### src/rtl/wb_master_pkg.sv
// rtl/wb_master_pkg.sv - cycle-type codes and FSM state type shared by the Wishbone burst master
package wb_master_pkg;

    localparam logic [2:0] CTI_CLASSIC = 3'b000;
    localparam logic [2:0] CTI_INCR    = 3'b010;
    localparam logic [2:0] CTI_EOB     = 3'b111;

    typedef enum logic [1:0] {
        IDLE   = 2'd0,
        WRITE  = 2'd1,
        READ   = 2'd2,
        FINISH = 2'd3
    } state_t;

endpackage

### src/rtl/wb_watchdog.sv
// rtl/wb_watchdog.sv - no-ack watchdog, expired marks the last of 2^to_w-1 consecutive stalled cycles
module wb_watchdog #(
    parameter int to_w = 8
) (
    input  logic sys_clk,
    input  logic RESETN,
    input  logic en,
    input  logic clr,
    output logic expired
);

    // cnt_q holds the number of stalled cycles already completed
    localparam logic [to_w-1:0] LAST_CNT = to_w'((2 ** to_w) - 2);

    logic [to_w-1:0] cnt_q, cnt_d;

    always_comb begin
        cnt_d = cnt_q;
        if (clr || !en) begin
            cnt_d = '0;
        end else begin
            cnt_d = cnt_q + to_w'(1);
        end
    end

    always_ff @(posedge sys_clk or negedge RESETN) begin
        if (!RESETN) begin
            cnt_q <= '0;
        end else begin
            cnt_q <= cnt_d;
        end
    end

    assign expired = en && !clr && (cnt_q == LAST_CNT);

endmodule

### src/rtl/wb_burst_master.sv
// rtl/wb_burst_master.sv - single-command Wishbone incrementing-burst master with stream side channels
module wb_burst_master
    import wb_master_pkg::*;
#(
    parameter int dw   = 32,
    parameter int aw   = 26,
    parameter int bl   = 5,
    parameter int to_w = 8
) (
    input  logic            sys_clk,
    input  logic            RESETN,
    input  logic            cmd_valid,
    output logic            cmd_ready,
    input  logic            cmd_we,
    input  logic [aw-1:0]   cmd_addr,
    input  logic [bl-1:0]   cmd_len,
    input  logic            wdata_valid,
    output logic            wdata_ready,
    input  logic [dw-1:0]   wdata,
    input  logic [dw/8-1:0] wsel,
    output logic            rdata_valid,
    output logic [dw-1:0]   rdata,
    output logic            rdata_last,
    output logic            busy,
    output logic            done,
    output logic            err,
    output logic            wb_cyc_o,
    output logic            wb_stb_o,
    output logic            wb_we_o,
    output logic [aw-1:0]   wb_addr_o,
    output logic [dw-1:0]   wb_dat_o,
    output logic [dw/8-1:0] wb_sel_o,
    output logic [2:0]      wb_cti_o,
    input  logic            wb_ack_i,
    input  logic [dw-1:0]   wb_dat_i
);

    localparam int SW = dw / 8;
    localparam int CW = bl + 1;
    localparam logic [aw-1:0] STEP       = aw'(SW);
    localparam logic [aw-1:0] ALIGN_MASK = ~aw'(SW - 1);

    state_t          state_q, state_d;
    logic [aw-1:0]   addr_q, addr_d;
    logic [CW-1:0]   total_q, total_d;
    logic [CW-1:0]   issued_q, issued_d;
    logic [CW-1:0]   acked_q, acked_d;
    logic            cyc_q, cyc_d;
    logic            stb_q, stb_d;
    logic            we_q, we_d;
    logic [dw-1:0]   dat_q, dat_d;
    logic [SW-1:0]   sel_q, sel_d;
    logic [2:0]      cti_q, cti_d;
    logic [dw-1:0]   rdata_q, rdata_d;
    logic            rvalid_q, rvalid_d;
    logic            rlast_q, rlast_d;
    logic            done_q, done_d;
    logic            err_q, err_d;
    logic            cmd_ready_q, cmd_ready_d;
    logic            busy_q, busy_d;

    logic ack, last_ack, wr_hs, wd_en, wd_clr, wd_expired;

    // acks are only meaningful while our strobe is up
    assign ack         = stb_q && wb_ack_i;
    assign last_ack    = ack && (acked_q + CW'(1) == total_q);
    assign wdata_ready = (state_q == WRITE) && (!stb_q || wb_ack_i) && (issued_q < total_q);
    assign wr_hs       = wdata_ready && wdata_valid;
    assign wd_en       = stb_q && !wb_ack_i;
    assign wd_clr      = !stb_q || wb_ack_i;

    wb_watchdog #(
        .to_w(to_w)
    ) u_watchdog (
        .sys_clk(sys_clk),
        .RESETN (RESETN),
        .en     (wd_en),
        .clr    (wd_clr),
        .expired(wd_expired)
    );

    always_comb begin
        state_d  = state_q;
        addr_d   = addr_q;
        total_d  = total_q;
        issued_d = issued_q;
        acked_d  = acked_q;
        cyc_d    = cyc_q;
        stb_d    = stb_q;
        we_d     = we_q;
        dat_d    = dat_q;
        sel_d    = sel_q;
        cti_d    = cti_q;
        rdata_d  = rdata_q;
        rvalid_d = 1'b0;
        rlast_d  = 1'b0;
        err_d    = 1'b0;

        unique case (state_q)
            IDLE: begin
                if (cmd_ready_q && cmd_valid) begin
                    total_d  = CW'(cmd_len) + CW'(1);
                    issued_d = '0;
                    acked_d  = '0;
                    addr_d   = cmd_addr & ALIGN_MASK;
                    we_d     = cmd_we;
                    cyc_d    = 1'b1;
                    if (cmd_we) begin
                        state_d = WRITE;
                        stb_d   = 1'b0;
                        cti_d   = CTI_CLASSIC;
                    end else begin
                        state_d = READ;
                        stb_d   = 1'b1;
                        cti_d   = (cmd_len == '0) ? CTI_EOB : CTI_INCR;
                    end
                end
            end
            WRITE: begin
                if (ack) begin
                    acked_d = acked_q + CW'(1);
                    addr_d  = addr_q + STEP;
                    stb_d   = 1'b0;
                end
                // a new beat in the same cycle as an ack keeps the strobe up
                if (wr_hs) begin
                    stb_d    = 1'b1;
                    dat_d    = wdata;
                    sel_d    = wsel;
                    issued_d = issued_q + CW'(1);
                    cti_d    = (issued_q + CW'(1) == total_q) ? CTI_EOB : CTI_INCR;
                end
            end
            READ: begin
                if (ack) begin
                    acked_d  = acked_q + CW'(1);
                    addr_d   = addr_q + STEP;
                    rdata_d  = wb_dat_i;
                    rvalid_d = 1'b1;
                    rlast_d  = last_ack;
                    cti_d    = (acked_q + CW'(2) == total_q) ? CTI_EOB : CTI_INCR;
                end
            end
            FINISH: begin
                state_d = IDLE;
            end
            default: begin
                state_d = IDLE;
            end
        endcase

        if (last_ack) begin
            state_d = FINISH;
            cyc_d   = 1'b0;
            stb_d   = 1'b0;
            we_d    = 1'b0;
            cti_d   = CTI_CLASSIC;
        end

        if (wd_expired) begin
            state_d = IDLE;
            cyc_d   = 1'b0;
            stb_d   = 1'b0;
            we_d    = 1'b0;
            cti_d   = CTI_CLASSIC;
            err_d   = 1'b1;
        end

        done_d      = (state_d == FINISH);
        cmd_ready_d = (state_d == IDLE);
        busy_d      = (state_d != IDLE);
    end

    always_ff @(posedge sys_clk or negedge RESETN) begin
        if (!RESETN) begin
            state_q     <= IDLE;
            addr_q      <= '0;
            total_q     <= '0;
            issued_q    <= '0;
            acked_q     <= '0;
            cyc_q       <= 1'b0;
            stb_q       <= 1'b0;
            we_q        <= 1'b0;
            dat_q       <= '0;
            sel_q       <= '0;
            cti_q       <= CTI_CLASSIC;
            rdata_q     <= '0;
            rvalid_q    <= 1'b0;
            rlast_q     <= 1'b0;
            done_q      <= 1'b0;
            err_q       <= 1'b0;
            cmd_ready_q <= 1'b0;
            busy_q      <= 1'b0;
        end else begin
            state_q     <= state_d;
            addr_q      <= addr_d;
            total_q     <= total_d;
            issued_q    <= issued_d;
            acked_q     <= acked_d;
            cyc_q       <= cyc_d;
            stb_q       <= stb_d;
            we_q        <= we_d;
            dat_q       <= dat_d;
            sel_q       <= sel_d;
            cti_q       <= cti_d;
            rdata_q     <= rdata_d;
            rvalid_q    <= rvalid_d;
            rlast_q     <= rlast_d;
            done_q      <= done_d;
            err_q       <= err_d;
            cmd_ready_q <= cmd_ready_d;
            busy_q      <= busy_d;
        end
    end

    assign cmd_ready   = cmd_ready_q;
    assign busy        = busy_q;
    assign done        = done_q;
    assign err         = err_q;
    assign rdata_valid = rvalid_q;
    assign rdata       = rdata_q;
    assign rdata_last  = rlast_q;
    assign wb_cyc_o    = cyc_q;
    assign wb_stb_o    = stb_q;
    assign wb_we_o     = we_q;
    assign wb_addr_o   = addr_q;
    assign wb_dat_o    = dat_q;
    assign wb_sel_o    = sel_q;
    assign wb_cti_o    = cti_q;

endmodule

### config.mk
export PLATFORM = ihp-sg13g2
export DESIGN_NAME = wb_burst_master
export DESIGN_NICKNAME = d
export VERILOG_FILES = /design/src/rtl/wb_master_pkg.sv /design/src/rtl/wb_watchdog.sv /design/src/rtl/wb_burst_master.sv
export SDC_FILE = /design/constraint.sdc
export NUM_CORES = 1
export LEC_CHECK = 0
export BUFFER_PORTS_ARGS = -buffer_cell sg13g2_buf_2
export CAP_MARGIN = 5
export CORE_ASPECT_RATIO = 1.5
export CORE_MARGIN = 20
export CORE_UTILIZATION = 53
export CTS_CLUSTER_SIZE = 6
export DETAILED_ROUTE_END_ITERATION = 8
export GPL_TIMING_DRIVEN = 0
export MAX_ROUTING_LAYER = Metal4
export PLACE_DENSITY_LB_ADDON = 0.05
export SYNTH_ARGS = -nofsm -noshare
export SYNTH_HDL_FRONTEND = slang
export SYNTH_SLANG_ARGS = --single-unit
### constraint.sdc
create_clock -name sys_clk -period 1.9 [get_ports sys_clk]
set_input_delay 0.285 -clock sys_clk [delete_from_list [all_inputs] [get_ports sys_clk]]
set_output_delay 0.285 -clock sys_clk [all_outputs]
set_load 0.02 [all_outputs]
==> summary.json, run 1 <==
{
  "worst_setup_path": {
    "path_buf_inv": 6,
    "reg2regPathDepth": 11,
    "timing.critical_path.arrival_ns": 2.03,
    "timing.critical_path.slowest_stage_cell": "sg13g2_mux2_1",
    "rrSetupSlack_ns": 0.12,
    "cp_common_cell": "sg13g2_buf_2",
    "worst_setup_path_endpoint": "wb_dat_o[9]$_DFFE_PN0P_",
    "timing.critical_path.from": "issued_q[4]$_DFFE_PN0P_",
    "crit_type": "reg -> reg",
    "critical_path_required_ns": 2.15,
    "crit_path_start_kind": "flop",
    "critical_path.max_stage_delay_ns": 0.19,
    "worst_setup_path_end_kind": "flop",
    "critical_path.max_fanout": 8,
    "path_delay_family": "buffers and inverters",
    "rr_startpoint": "issued_q[4]$_DFFE_PN0P_",
    "path_depth": 11,
    "crit-reg2reg-capture": "wb_dat_o[9]$_DFFE_PN0P_",
    "crit_path_cell_trace": "buf_1 -> nand2b_1 -> nand4_1 -> a21o_1 -> buf_1 -> nand2_1 -> buf_2 -> buf_2 -> buf_4 -> buf_2 -> mux2_1"
  },
  "clocking": {
    "cts.repair_timing.setup_buffer_count": 0,
    "clock_tree.htree_level_count": 5,
    "cts_sinks": 131,
    "clock-root-buffer": "sg13g2_buf_8",
    "worstSkewPairLatency_ns": 0.37,
    "clk_pin_slew_worst_paths_ns": 0.02,
    "numCtsBuffers": 49,
    "cts_max_path_buffers": 3,
    "cts_tree": "done"
  },
  "route": {
    "drc": 0,
    "sum_of_routed_wire_segments_on_metal2_microns": 16600,
    "via_count": 5984,
    "drt-total-wl_microns": 30600,
    "drt_first_pass_iters": 5,
    "wl_per_cell_microns": 32.6,
    "metal3WireLength_microns": 12900,
    "drt-vias-per-instance": 6.37,
    "dr.first_iter.drc_count": 433,
    "detail-route-antenna-nets": 0,
    "routed-wl-metal4_microns": 1140
  },
  "placement": {
    "placement.cell_area_sq_um": 14000,
    "dp_hpwl_microns": 24000,
    "io_buffer_count": 206,
    "routabilityCongestion": 0.753
  },
  "outcome": {
    "run_status": "finished, violations left",
    "failed_checks": "max-fanout violations"
  },
  "sta": {
    "worst-slew-pin-transition_ns": 0.319,
    "timing_max_transition_violations_final": 0,
    "setup_repair_after_global_routing_missed_its_margin": "no",
    "worst_clock_skew_ns": 0.00770,
    "final_hold_viol_count": 0,
    "maxSlewHeadroom": 0.873,
    "setup-tns-final_ns": 0,
    "clock.fmax_mhz": 562,
    "fanout_violations": 1,
    "setup-violations-final": 0,
    "finalCritPeriodShare": 0.936,
    "layout_min_cycle_time_ns": 1.78
  },
  "yosys": {
    "prevailing_post_synth_register_cell": "sg13g2_dfrbpq_1",
    "synth-seq-area-share": 0.545,
    "number_of_distinct_standard_cells_referenced_by_the_synthesized_netlist": 30,
    "ys_warn_count": 1,
    "synthesis.instances": 631,
    "synth.avg_cell_area_sq_um": 18.6,
    "synthesis.area_sq_um": 11800,
    "ff_latch_count_synth": 131
  },
  "hold_path": {
    "worst_hold_path_type": "in -> reg"
  },
  "die": {
    "coreArea_sq_um": 21600,
    "fp-row-count": 47,
    "io_pins": 212,
    "dieArea_sq_um": 36000,
    "initial_utilization": 0.545,
    "nWellTaps": 0,
    "height_of_the_die_microns": 222,
    "floorplan.die.width_microns": 162
  },
  "layout": {
    "nets": 1044,
    "area_growth_from_synthesis_to_final_layout_pct": 32.3,
    "fillerInstances": 950,
    "final_layout_size_suffix_gt1_frac": 0.298,
    "layout.core_utilization": 0.721,
    "postLayoutCellArea_sq_um": 15600,
    "n_antenna_cell": 0
  },
  "job": {
    "drv.max_cap_violation_count": 0
  },
  "global_route": {
    "grt_antenna_before_repair": 0,
    "grt_start_max_net_pins": 17,
    "groute.usage.overall": 0.157,
    "gr-total-overflow": 0,
    "global_route_wire_length_before_repair_microns": 45000,
    "grt_pass1_vias": 5914
  },
  "pwr": {
    "static-leakage-power_nw": 500,
    "power.density_nw_per_um2": 472,
    "ir_drop_mv": 9.60
  }
}
## kinds of logic (layout without fill, tap and decap cells)
| family | Yosys count | in the layout | share of synthesized area |
|---|---|---|---|
| AOI/OAI and AO/OA | 140 | 140 | 0.118 |
| xor gates and xnor gates | 23 | 23 | 0.0284 |
| DFF | 131 | 131 | 0.545 |
| muxes | 76 | 76 | 0.117 |
| buffers and inverters | 78 | 386 | 0.0493 |
| and+or+nand+nor | 182 | 182 | 0.141 |
| other | 1 | 2 | 0.000617 |
## cell usage in the layout (no fill, tap or decap), types with 5 or more instances in the layout
master / instances
sg13g2_buf_4: 5
sg13g2_a21o_1: 17
sg13g2_a221oi_1: 6
sg13g2_buf_1: 84
sg13g2_and4_1: 7
sg13g2_buf_8: 34
sg13g2_and2_1: 12
sg13g2_o21ai_1: 62
sg13g2_nor2_1: 39
sg13g2_dfrbpq_1: 131
sg13g2_nand4_1: 17
sg13g2_nand3_1: 25
sg13g2_nand2_1: 24
sg13g2_mux2_1: 76
sg13g2_nor3_1: 9
sg13g2_xor2_1: 9
sg13g2_and3_1: 7
sg13g2_a22oi_1: 13
sg13g2_xnor2_1: 14
sg13g2_buf_16: 16
sg13g2_inv_1: 27
sg13g2_a21oi_1: 40
sg13g2_nand2b_1: 22
sg13g2_buf_2: 220
sg13g2_nor2b_1: 10
## what timing repair did
item / 4_1_cts / 5_1_grt
pin swaps: 0 / 0
setup endpoints to repair: 30 / 32
gates cloned: 0 / 0
gates resized for setup: 5 / 7
hold buffers: 0 / 0
## worst min path at each step
stage,startpoint,endpoint,slack (ns),cells after the start
2_1_floorplan,u_watchdog.cnt_q[0]$_DFF_PN0_,u_watchdog.cnt_q[0]$_DFF_PN0_,0.26,1
3_3_place_gp,u_watchdog.cnt_q[0]$_DFF_PN0_,u_watchdog.cnt_q[0]$_DFF_PN0_,0.27,1
3_5_place_dp,u_watchdog.cnt_q[0]$_DFF_PN0_,u_watchdog.cnt_q[0]$_DFF_PN0_,0.30,1
4_1_cts,wb_dat_i[28],rdata[28]$_DFFE_PN0P_,0.09,2
5_1_grt,wdata[21],wb_dat_o[21]$_DFFE_PN0P_,0.07,2
6_report,cmd_addr[21],wb_addr_o[21]$_DFFE_PN0P_,0.10,3
## where the power goes
group | internal [W] | switching (W)
clock network | 0.00250 | 0.00102
registers | 0.00369 | 0
logic | 0.0000648 | 0.0000700
## worst min-delay path, stage by stage
cell	delay, ns
sg13g2_buf_2	0.06
sg13g2_inv_1	0.03
sg13g2_a221oi_1	0.06
## state kept, by name, summed over array words and instances (netlist names)
name,count
rdata,32
wb_dat_o,32
wb_addr_o,24
u_watchdog.cnt_q,8
acked_q,6
issued_q,6
total_q,6
wb_sel_o,4
state_q,2
wb_cti_o,2
busy,1
cmd_ready,1
done,1
err,1
rdata_last,1
rdata_valid,1
wb_cyc_o,1
wb_stb_o,1
wb_we_o,1
## metrics by stage
step	hold WS, ns	power (W)	worst slack (ns)	std cells
after global placement	0.275	0.00384	-0.239	838
after floorplan	0.262	0.00373	0.397	632
final	0.104	0.00734	0.122	940
after CTS	0.0893	0.00735	0.00110	941
after detailed placement	0.299	0.00385	-0.157	889
after global routing	0.0736	0.00751	0.0221	940
## metal layers
layer   track usage  vias up  part of all wire
Metal5            -        -                 0
Metal4     0.000384        0             0.037
Metal3        0.161      201              0.42
Metal2        0.308     2855              0.54
Metal1            -     2928                 -
## layout make-up
type | count | area [sq um] | share of cell area
Buffer | 53 | 443 | 0.0284
Clock buffer | 49 | 1500 | 0.0967
Clock inverter | 3 | 16.3 | 0.00105
Inverter | 24 | 131 | 0.00839
Multi-Input combinational cell | 421 | 4780 | 0.307
Sequential cell | 131 | 6420 | 0.412
Tie cell | 2 | 14.5 | 0.000933
Timing Repair Buffer | 257 | 2260 | 0.145
## synthesized netlist by cell type (all sizes together) (17+ instances only)
| master | n | area [sq um] |
|---|---|---|
| nand3 | 25 | 227 |
| mux2 | 76 | 1380 |
| nand4 | 17 | 185 |
| nand2 | 24 | 174 |
| inv | 24 | 131 |
| o21ai | 62 | 562 |
| dfrbpq | 131 | 6420 |
| nor2 | 39 | 283 |
| a21o | 17 | 216 |
| a21oi | 42 | 381 |
| buf | 54 | 450 |
| nand2b | 23 | 209 |
(Power assumes the default switching activity.)
==> run 2: changes to the inputs <==
--- a/config.mk
+++ b/config.mk
@@ -7,9 +7,11 @@
 export LEC_CHECK = 0
 export BUFFER_PORTS_ARGS = -buffer_cell sg13g2_buf_2
 export CAP_MARGIN = 5
+export CELL_PAD_IN_SITES_DETAIL_PLACEMENT = 0
+export CELL_PAD_IN_SITES_GLOBAL_PLACEMENT = 2
 export CORE_ASPECT_RATIO = 1.5
 export CORE_MARGIN = 20
-export CORE_UTILIZATION = 53
+export CORE_UTILIZATION = 35
 export CTS_CLUSTER_SIZE = 6
 export DETAILED_ROUTE_END_ITERATION = 8
 export GPL_TIMING_DRIVEN = 0
==> run 2 against run 1 <==
  * The flow still finishes with violations (max-fanout violations)
  * Design area is 0.12% lower
  * Setup slack better by 0.046 ns
  * Sequential power hardly changed
  * Sequential share of layout area hardly changed
  * Maximum frequency is 2.7% higher
  * Count of clock-buffer cells in the layout stayed put
  * Combinational power hardly changed
  * Highest routed layer unchanged
==> summary.json, run 2 (same netlist as run 1, synthesis figures left out) <==
{
  "global_route": {
    "gr-total-overflow": 0,
    "grt_start_max_net_pins": 17,
    "grt_antenna_before_repair": 0,
    "groute.usage.overall": 0.115,
    "global_route_wire_length_before_repair_microns": 46200,
    "grt_pass1_vias": 6062
  },
  "route": {
    "wl_per_cell_microns": 33.4,
    "drt_first_pass_iters": 4,
    "drt-total-wl_microns": 31300,
    "metal3WireLength_microns": 14000,
    "dr.first_iter.drc_count": 304,
    "via_count": 5702,
    "sum_of_routed_wire_segments_on_metal2_microns": 16700,
    "drc": 0,
    "detail-route-antenna-nets": 0,
    "routed-wl-metal4_microns": 596,
    "drt-vias-per-instance": 6.07
  },
  "sta": {
    "setup-tns-final_ns": 0,
    "worst_clock_skew_ns": 0.0110,
    "clock.fmax_mhz": 577,
    "hold_ws_ns": 0.0995,
    "maxSlewHeadroom": 0.865,
    "worst-slew-pin-transition_ns": 0.339,
    "post-route-worst-setup-slack_ns": 0.168,
    "timing_max_transition_violations_final": 0,
    "finalCritPeriodShare": 0.911,
    "fanout_violations": 1,
    "layout_min_cycle_time_ns": 1.73,
    "setup_repair_after_global_routing_missed_its_margin": "no",
    "setup-violations-final": 0,
    "final_hold_viol_count": 0
  },
  "die": {
    "floorplan.die.width_microns": 190,
    "nWellTaps": 0,
    "io_pins": 212,
    "dieArea_sq_um": 50200,
    "coreArea_sq_um": 32700,
    "fp-row-count": 58,
    "height_of_the_die_microns": 265,
    "initial_utilization": 0.360
  },
  "layout": {
    "area_growth_from_synthesis_to_final_layout_pct": 32.1,
    "final_layout_size_suffix_gt1_frac": 0.294,
    "fillerInstances": 1974,
    "final_cell_count_no_fill": 939,
    "most_common_cell_after_layout_fill_and_taps_aside": "sg13g2_buf_2",
    "nets": 1043,
    "layout.cells.most_common_list": "sg13g2_buf_2 (217), sg13g2_dfrbpq_1 (131), sg13g2_buf_1 (86), sg13g2_mux2_1 (76), sg13g2_o21ai_1 (62)",
    "postLayoutCellArea_sq_um": 15500,
    "n_antenna_cell": 0
  },
  "clocking": {
    "clock-root-buffer": "sg13g2_buf_8",
    "worstSkewPairLatency_ns": 0.37,
    "clk_pin_slew_worst_paths_ns": 0.03,
    "clock_tree.htree_level_count": 5,
    "cts_max_path_buffers": 3,
    "cts_sinks": 131,
    "numCtsBuffers": 49,
    "cts_tree": "done"
  },
  "pwr": {
    "power.share.switching": 0.153,
    "ir_drop_mv": 9.64,
    "power.switching_w": 0.00112,
    "share_clk_of_total_power": 0.482,
    "power.internal_w": 0.00625,
    "power.share.sequential": 0.500,
    "power.density_nw_per_um2": 474,
    "static-leakage-power_nw": 1170,
    "comb_power_share": 0.018
  },
  "placement": {
    "routabilityCongestion": 0.725,
    "placement.cell_area_sq_um": 14000,
    "dp_cells": 889,
    "pre_cts_ws_ns": -0.141,
    "io_buffer_count": 206,
    "dp_hpwl_microns": 24700
  },
  "worst_setup_path": {
    "crit-reg2reg-capture": "wb_dat_o[5]$_DFFE_PN0P_",
    "crit_type": "reg -> reg",
    "critical_path_required_ns": 2.15,
    "rr_startpoint": "issued_q[4]$_DFFE_PN0P_",
    "reg2regPathDepth": 11,
    "timing.critical_path.from": "issued_q[4]$_DFFE_PN0P_",
    "critical_path.max_fanout": 8,
    "crit_path_start_kind": "flop",
    "timing.critical_path.arrival_ns": 1.98,
    "worst_setup_path_end_kind": "flop",
    "rrSetupSlack_ns": 0.17
  },
  "hold_path": {
    "hp-start": "cmd_addr[23]",
    "worst_hold_path_type": "in -> reg",
    "hold_depth": 3,
    "hold_path_end": "wb_addr_o[23]$_DFFE_PN0P_"
  },
  "outcome": {
    "failed_checks": "max-fanout violations",
    "run_status": "finished, violations left"
  },
  "job": {
    "drv.max_cap_violation_count": 0
  }
}
## run 2: changes by cell type in the layout (fill, tap and decap cells not counted), sizes merged
cell,delta
buf,-1
## run 2: worst max-delay path by stage
stage                           endpoint  depth (start not counted)
6_report         wb_dat_o[5]$_DFFE_PN0P_                         11
5_1_grt                      wdata_ready                          7
4_1_cts         wb_dat_o[11]$_DFFE_PN0P_                         11
3_5_place_dp    wb_dat_o[15]$_DFFE_PN0P_                         11
3_3_place_gp   wb_addr_o[18]$_DFFE_PN0P_                          1
2_1_floorplan  wb_addr_o[25]$_DFFE_PN0P_                          8
## run 2: power by group through the flow
| stage | clock network (W) | registers, W | logic, W |
|---|---|---|---|
| 6_report | 0.00355 | 0.00368 | 0.000134 |
| 5_1_grt | 0.00374 | 0.00368 | 0.000147 |
| 4_1_cts | 0.00360 | 0.00368 | 0.000136 |
| 3_5_place_dp | 0 | 0.00371 | 0.000135 |
| 3_3_place_gp | 0 | 0.00373 | 0.000120 |
| 2_1_floorplan | 0 | 0.00372 | 0.0000103 |
## run 2: what timing repair did
item	CTS	global route
setup buffers	0	0
hold endpoints to repair	0	0
hold buffers	0	0
gates resized for setup	2	6
setup endpoints to repair	24	27
## run 2: worst max-delay path, stage by stage, from the launching register on
cell and delay [ns]:
sg13g2_dfrbpq_1 0.17, sg13g2_buf_1 0.15, sg13g2_nand2b_1 0.12, sg13g2_nand4_1 0.13, sg13g2_a21o_1 0.14, sg13g2_buf_1 0.12
sg13g2_nand2_1 0.05, sg13g2_buf_2 0.09, sg13g2_buf_2 0.15, sg13g2_buf_4 0.14, sg13g2_buf_2 0.15, sg13g2_mux2_1 0.19
## run 2: area by class of cell
class                           count  area [sq um]  share of cell area
Buffer                             52           435              0.0280
Clock buffer                       49          1500              0.0968
Clock inverter                      3          16.3             0.00105
Inverter                           24           131             0.00840
Multi-Input combinational cell    421          4770               0.307
Sequential cell                   131          6420               0.413
Tie cell                            2          14.5            0.000934
Timing Repair Buffer              257          2250               0.145
## run 2: layer usage
metal | vias up | share of wire | GRT usage
Metal4 | 0 | 0.019 | 0.000357
Metal2 | 2689 | 0.53 | 0.210
Metal1 | 2924 | - | -
Metal3 | 89 | 0.45 | 0.131
Metal5 | - | 0 | -
## run 2: through the flow
step / total power [W] / util
6_report: 0.00737 / 0.475
5_1_grt: 0.00757 / 0.475
4_1_cts: 0.00742 / 0.475
3_5_place_dp: 0.00385 / 0.428
3_3_place_gp: 0.00385 / 0.417
2_1_floorplan: 0.00373 / -
==> run 3: changes to the inputs <==
--- a/config.mk
+++ b/config.mk
@@ -10,7 +10,7 @@
 export CELL_PAD_IN_SITES_DETAIL_PLACEMENT = 0
 export CELL_PAD_IN_SITES_GLOBAL_PLACEMENT = 2
 export CORE_ASPECT_RATIO = 1.5
-export CORE_MARGIN = 20
+export CORE_MARGIN = 30
 export CORE_UTILIZATION = 35
 export CTS_CLUSTER_SIZE = 6
 export DETAILED_ROUTE_END_ITERATION = 8
==> run 3 against run 2 <==
  * The flow still finishes with violations (max-fanout violations)
  * Routed wire length grew 6.5%
  * Register-to-register slack worse by 0.05 ns
  * Setup slack worse by 0.049 ns
  * Sequential cell count stayed put
  * Non-clock buffer count rose by 1
  * Largest cell class unchanged
  * Highest routed layer unchanged
==> summary.json, run 3 (same netlist as run 1, synthesis figures left out) <==
{
  "route": {
    "drt-vias-per-instance": 6.07,
    "drt_first_pass_iters": 4,
    "drt-total-wl_microns": 33400,
    "dr.first_iter.drc_count": 354,
    "sum_of_routed_wire_segments_on_metal2_microns": 18400,
    "routed-wl-metal4_microns": 740,
    "wl_per_cell_microns": 35.5,
    "drc": 0,
    "detail-route-antenna-nets": 0,
    "metal3WireLength_microns": 14200,
    "via_count": 5703
  },
  "worst_setup_path": {
    "crit_type": "reg -> reg",
    "path_depth": 7,
    "reg2regPathDepth": 7,
    "critical_path.max_stage_delay_ns": 0.38,
    "timing.critical_path.from": "wb_addr_o[11]$_DFFE_PN0P_",
    "worst_setup_path_endpoint": "wb_addr_o[25]$_DFFE_PN0P_",
    "crit-reg2reg-capture": "wb_addr_o[25]$_DFFE_PN0P_",
    "crit_path_start_kind": "flop",
    "crit_path_cell_trace": "nand4_1 -> nor4_2 -> and4_1 -> buf_4 -> nand4_1 -> or4_1 -> nand4_1",
    "path_buf_inv": 1,
    "rrSetupSlack_ns": 0.12,
    "path_delay_family": "simple AND/OR/NAND/NOR gates",
    "timing.critical_path.arrival_ns": 2.03,
    "critical_path.max_fanout": 6,
    "critical_path_required_ns": 2.15,
    "timing.critical_path.slowest_stage_cell": "sg13g2_nor4_2",
    "cp_common_cell": "sg13g2_nand4_1",
    "rr_startpoint": "wb_addr_o[11]$_DFFE_PN0P_",
    "worst_setup_path_end_kind": "flop"
  },
  "placement": {
    "routabilityCongestion": 0.736,
    "dp_hpwl_microns": 27100,
    "io_buffer_count": 206
  },
  "layout": {
    "fillerInstances": 1974,
    "n_antenna_cell": 0,
    "nets": 1044,
    "final_layout_size_suffix_gt1_frac": 0.294,
    "most_common_cell_after_layout_fill_and_taps_aside": "sg13g2_buf_2",
    "area_growth_from_synthesis_to_final_layout_pct": 32.1,
    "layout.cells.most_common_list": "sg13g2_buf_2 (218), sg13g2_dfrbpq_1 (131), sg13g2_buf_1 (87), sg13g2_mux2_1 (76), sg13g2_o21ai_1 (62)"
  },
  "pwr": {
    "ir_drop_mv": 8.10,
    "static-leakage-power_nw": 1210,
    "power.density_nw_per_um2": 472
  },
  "clocking": {
    "clock-root-buffer": "sg13g2_buf_8",
    "clk_pin_slew_worst_paths_ns": 0.03,
    "cts_tree": "done",
    "numCtsBuffers": 49,
    "cts_max_path_buffers": 3,
    "worstSkewPairLatency_ns": 0.37,
    "clock_tree.htree_level_count": 5,
    "cts_sinks": 131
  },
  "sta": {
    "setup-violations-final": 0,
    "finalCritPeriodShare": 0.937,
    "final_hold_viol_count": 0,
    "hold_ws_ns": 0.0941,
    "fanout_violations": 1,
    "setup_repair_after_global_routing_missed_its_margin": "no",
    "worst-slew-pin-transition_ns": 0.379,
    "clock.fmax_mhz": 561,
    "timing_max_transition_violations_final": 0,
    "maxSlewHeadroom": 0.849,
    "setup-tns-final_ns": 0,
    "worst_clock_skew_ns": 0.00781,
    "layout_min_cycle_time_ns": 1.78
  },
  "die": {
    "height_of_the_die_microns": 285,
    "nWellTaps": 0,
    "initial_utilization": 0.353,
    "io_pins": 212,
    "fp-row-count": 59,
    "coreArea_sq_um": 33300,
    "dieArea_sq_um": 59700,
    "floorplan.die.width_microns": 210
  },
  "outcome": {
    "failed_checks": "max-fanout violations",
    "run_status": "finished, violations left"
  },
  "hold_path": {
    "worst_hold_path_type": "in -> reg"
  },
  "global_route": {
    "grt_antenna_before_repair": 0,
    "gr-total-overflow": 0,
    "grt_pass1_vias": 5943,
    "global_route_wire_length_before_repair_microns": 47900,
    "groute.usage.overall": 0.102,
    "grt_start_max_net_pins": 17
  },
  "job": {
    "drv.max_cap_violation_count": 0
  }
}
==> run 3: cell count changes in the layout (fill, tap and decap cells not counted), sizes merged <==
cell | previous run | this run
buf | 358 | 359
==> run 3: metrics by stage <==
stage | setup WS, ns | instances | cell area [sq um] | power [W] | utilization
floorplan | 0.397 | 632 | 11800 | 0.00373 | -
global placement | -0.307 | 838 | 13600 | 0.00384 | 0.410
detailed placement | -0.0683 | 888 | 14000 | 0.00385 | 0.421
CTS | 0.00707 | 940 | 15500 | 0.00739 | 0.467
global route | 0.0274 | 940 | 15500 | 0.00753 | 0.467
finish | 0.119 | 940 | 15500 | 0.00734 | 0.467
==> run 3: worst min path at each step <==
stage	from	to	slack, ns	cells past startpoint
2_1_floorplan	u_watchdog.cnt_q[0]$_DFF_PN0_	u_watchdog.cnt_q[0]$_DFF_PN0_	0.26	1
3_3_place_gp	u_watchdog.cnt_q[0]$_DFF_PN0_	u_watchdog.cnt_q[0]$_DFF_PN0_	0.28	1
3_5_place_dp	u_watchdog.cnt_q[0]$_DFF_PN0_	u_watchdog.cnt_q[0]$_DFF_PN0_	0.28	1
4_1_cts	cmd_addr[21]	wb_addr_o[21]$_DFFE_PN0P_	0.07	3
5_1_grt	wb_dat_i[7]	rdata[7]$_DFFE_PN0P_	0.07	2
6_report	cmd_addr[23]	wb_addr_o[23]$_DFFE_PN0P_	0.09	3
==> run 3: repair_timing <==
item,4_1_cts,5_1_grt
endpoints found under the setup margin,24,34
hold buffers,0,0
setup buffers,0,0
resized for setup,3,4
==> run 3: metal layers <==
| layer | GRT usage | part of all wire | vias to the layer above |
|---|---|---|---|
| Metal5 | - | 0 | - |
| Metal4 | 0.0000733 | 0.022 | 0 |
| Metal3 | 0.112 | 0.43 | 130 |
| Metal2 | 0.190 | 0.55 | 2646 |
| Metal1 | - | - | 2927 |
==> run 3: power by group <==
part,internal [W],switching [W]
logic,0.0000644,0.0000680
clock network,0.00250,0.00103
registers,0.00369,0
total,0.00625,0.00110
==> run 3: cell type report <==
type	count	area, sq um	area share
flip-flops and latches	131	6420	0.413
clock inverters	3	16.3	0.00105
tie cells	2	14.5	0.000934
repair buffers	256	2240	0.144
multi-input cells	421	4770	0.307
plain buffers	54	450	0.0289
inverters	24	131	0.00840
clock buffers	49	1500	0.0968
==> run 3: worst register-to-register path: stages (launching register included) <==
cell             delay [ns]
sg13g2_dfrbpq_1        0.24
sg13g2_nand4_1         0.24
sg13g2_nor4_2          0.38
sg13g2_and4_1          0.25
sg13g2_buf_4           0.11
sg13g2_nand4_1         0.20
sg13g2_or4_1           0.21
sg13g2_nand4_1         0.05
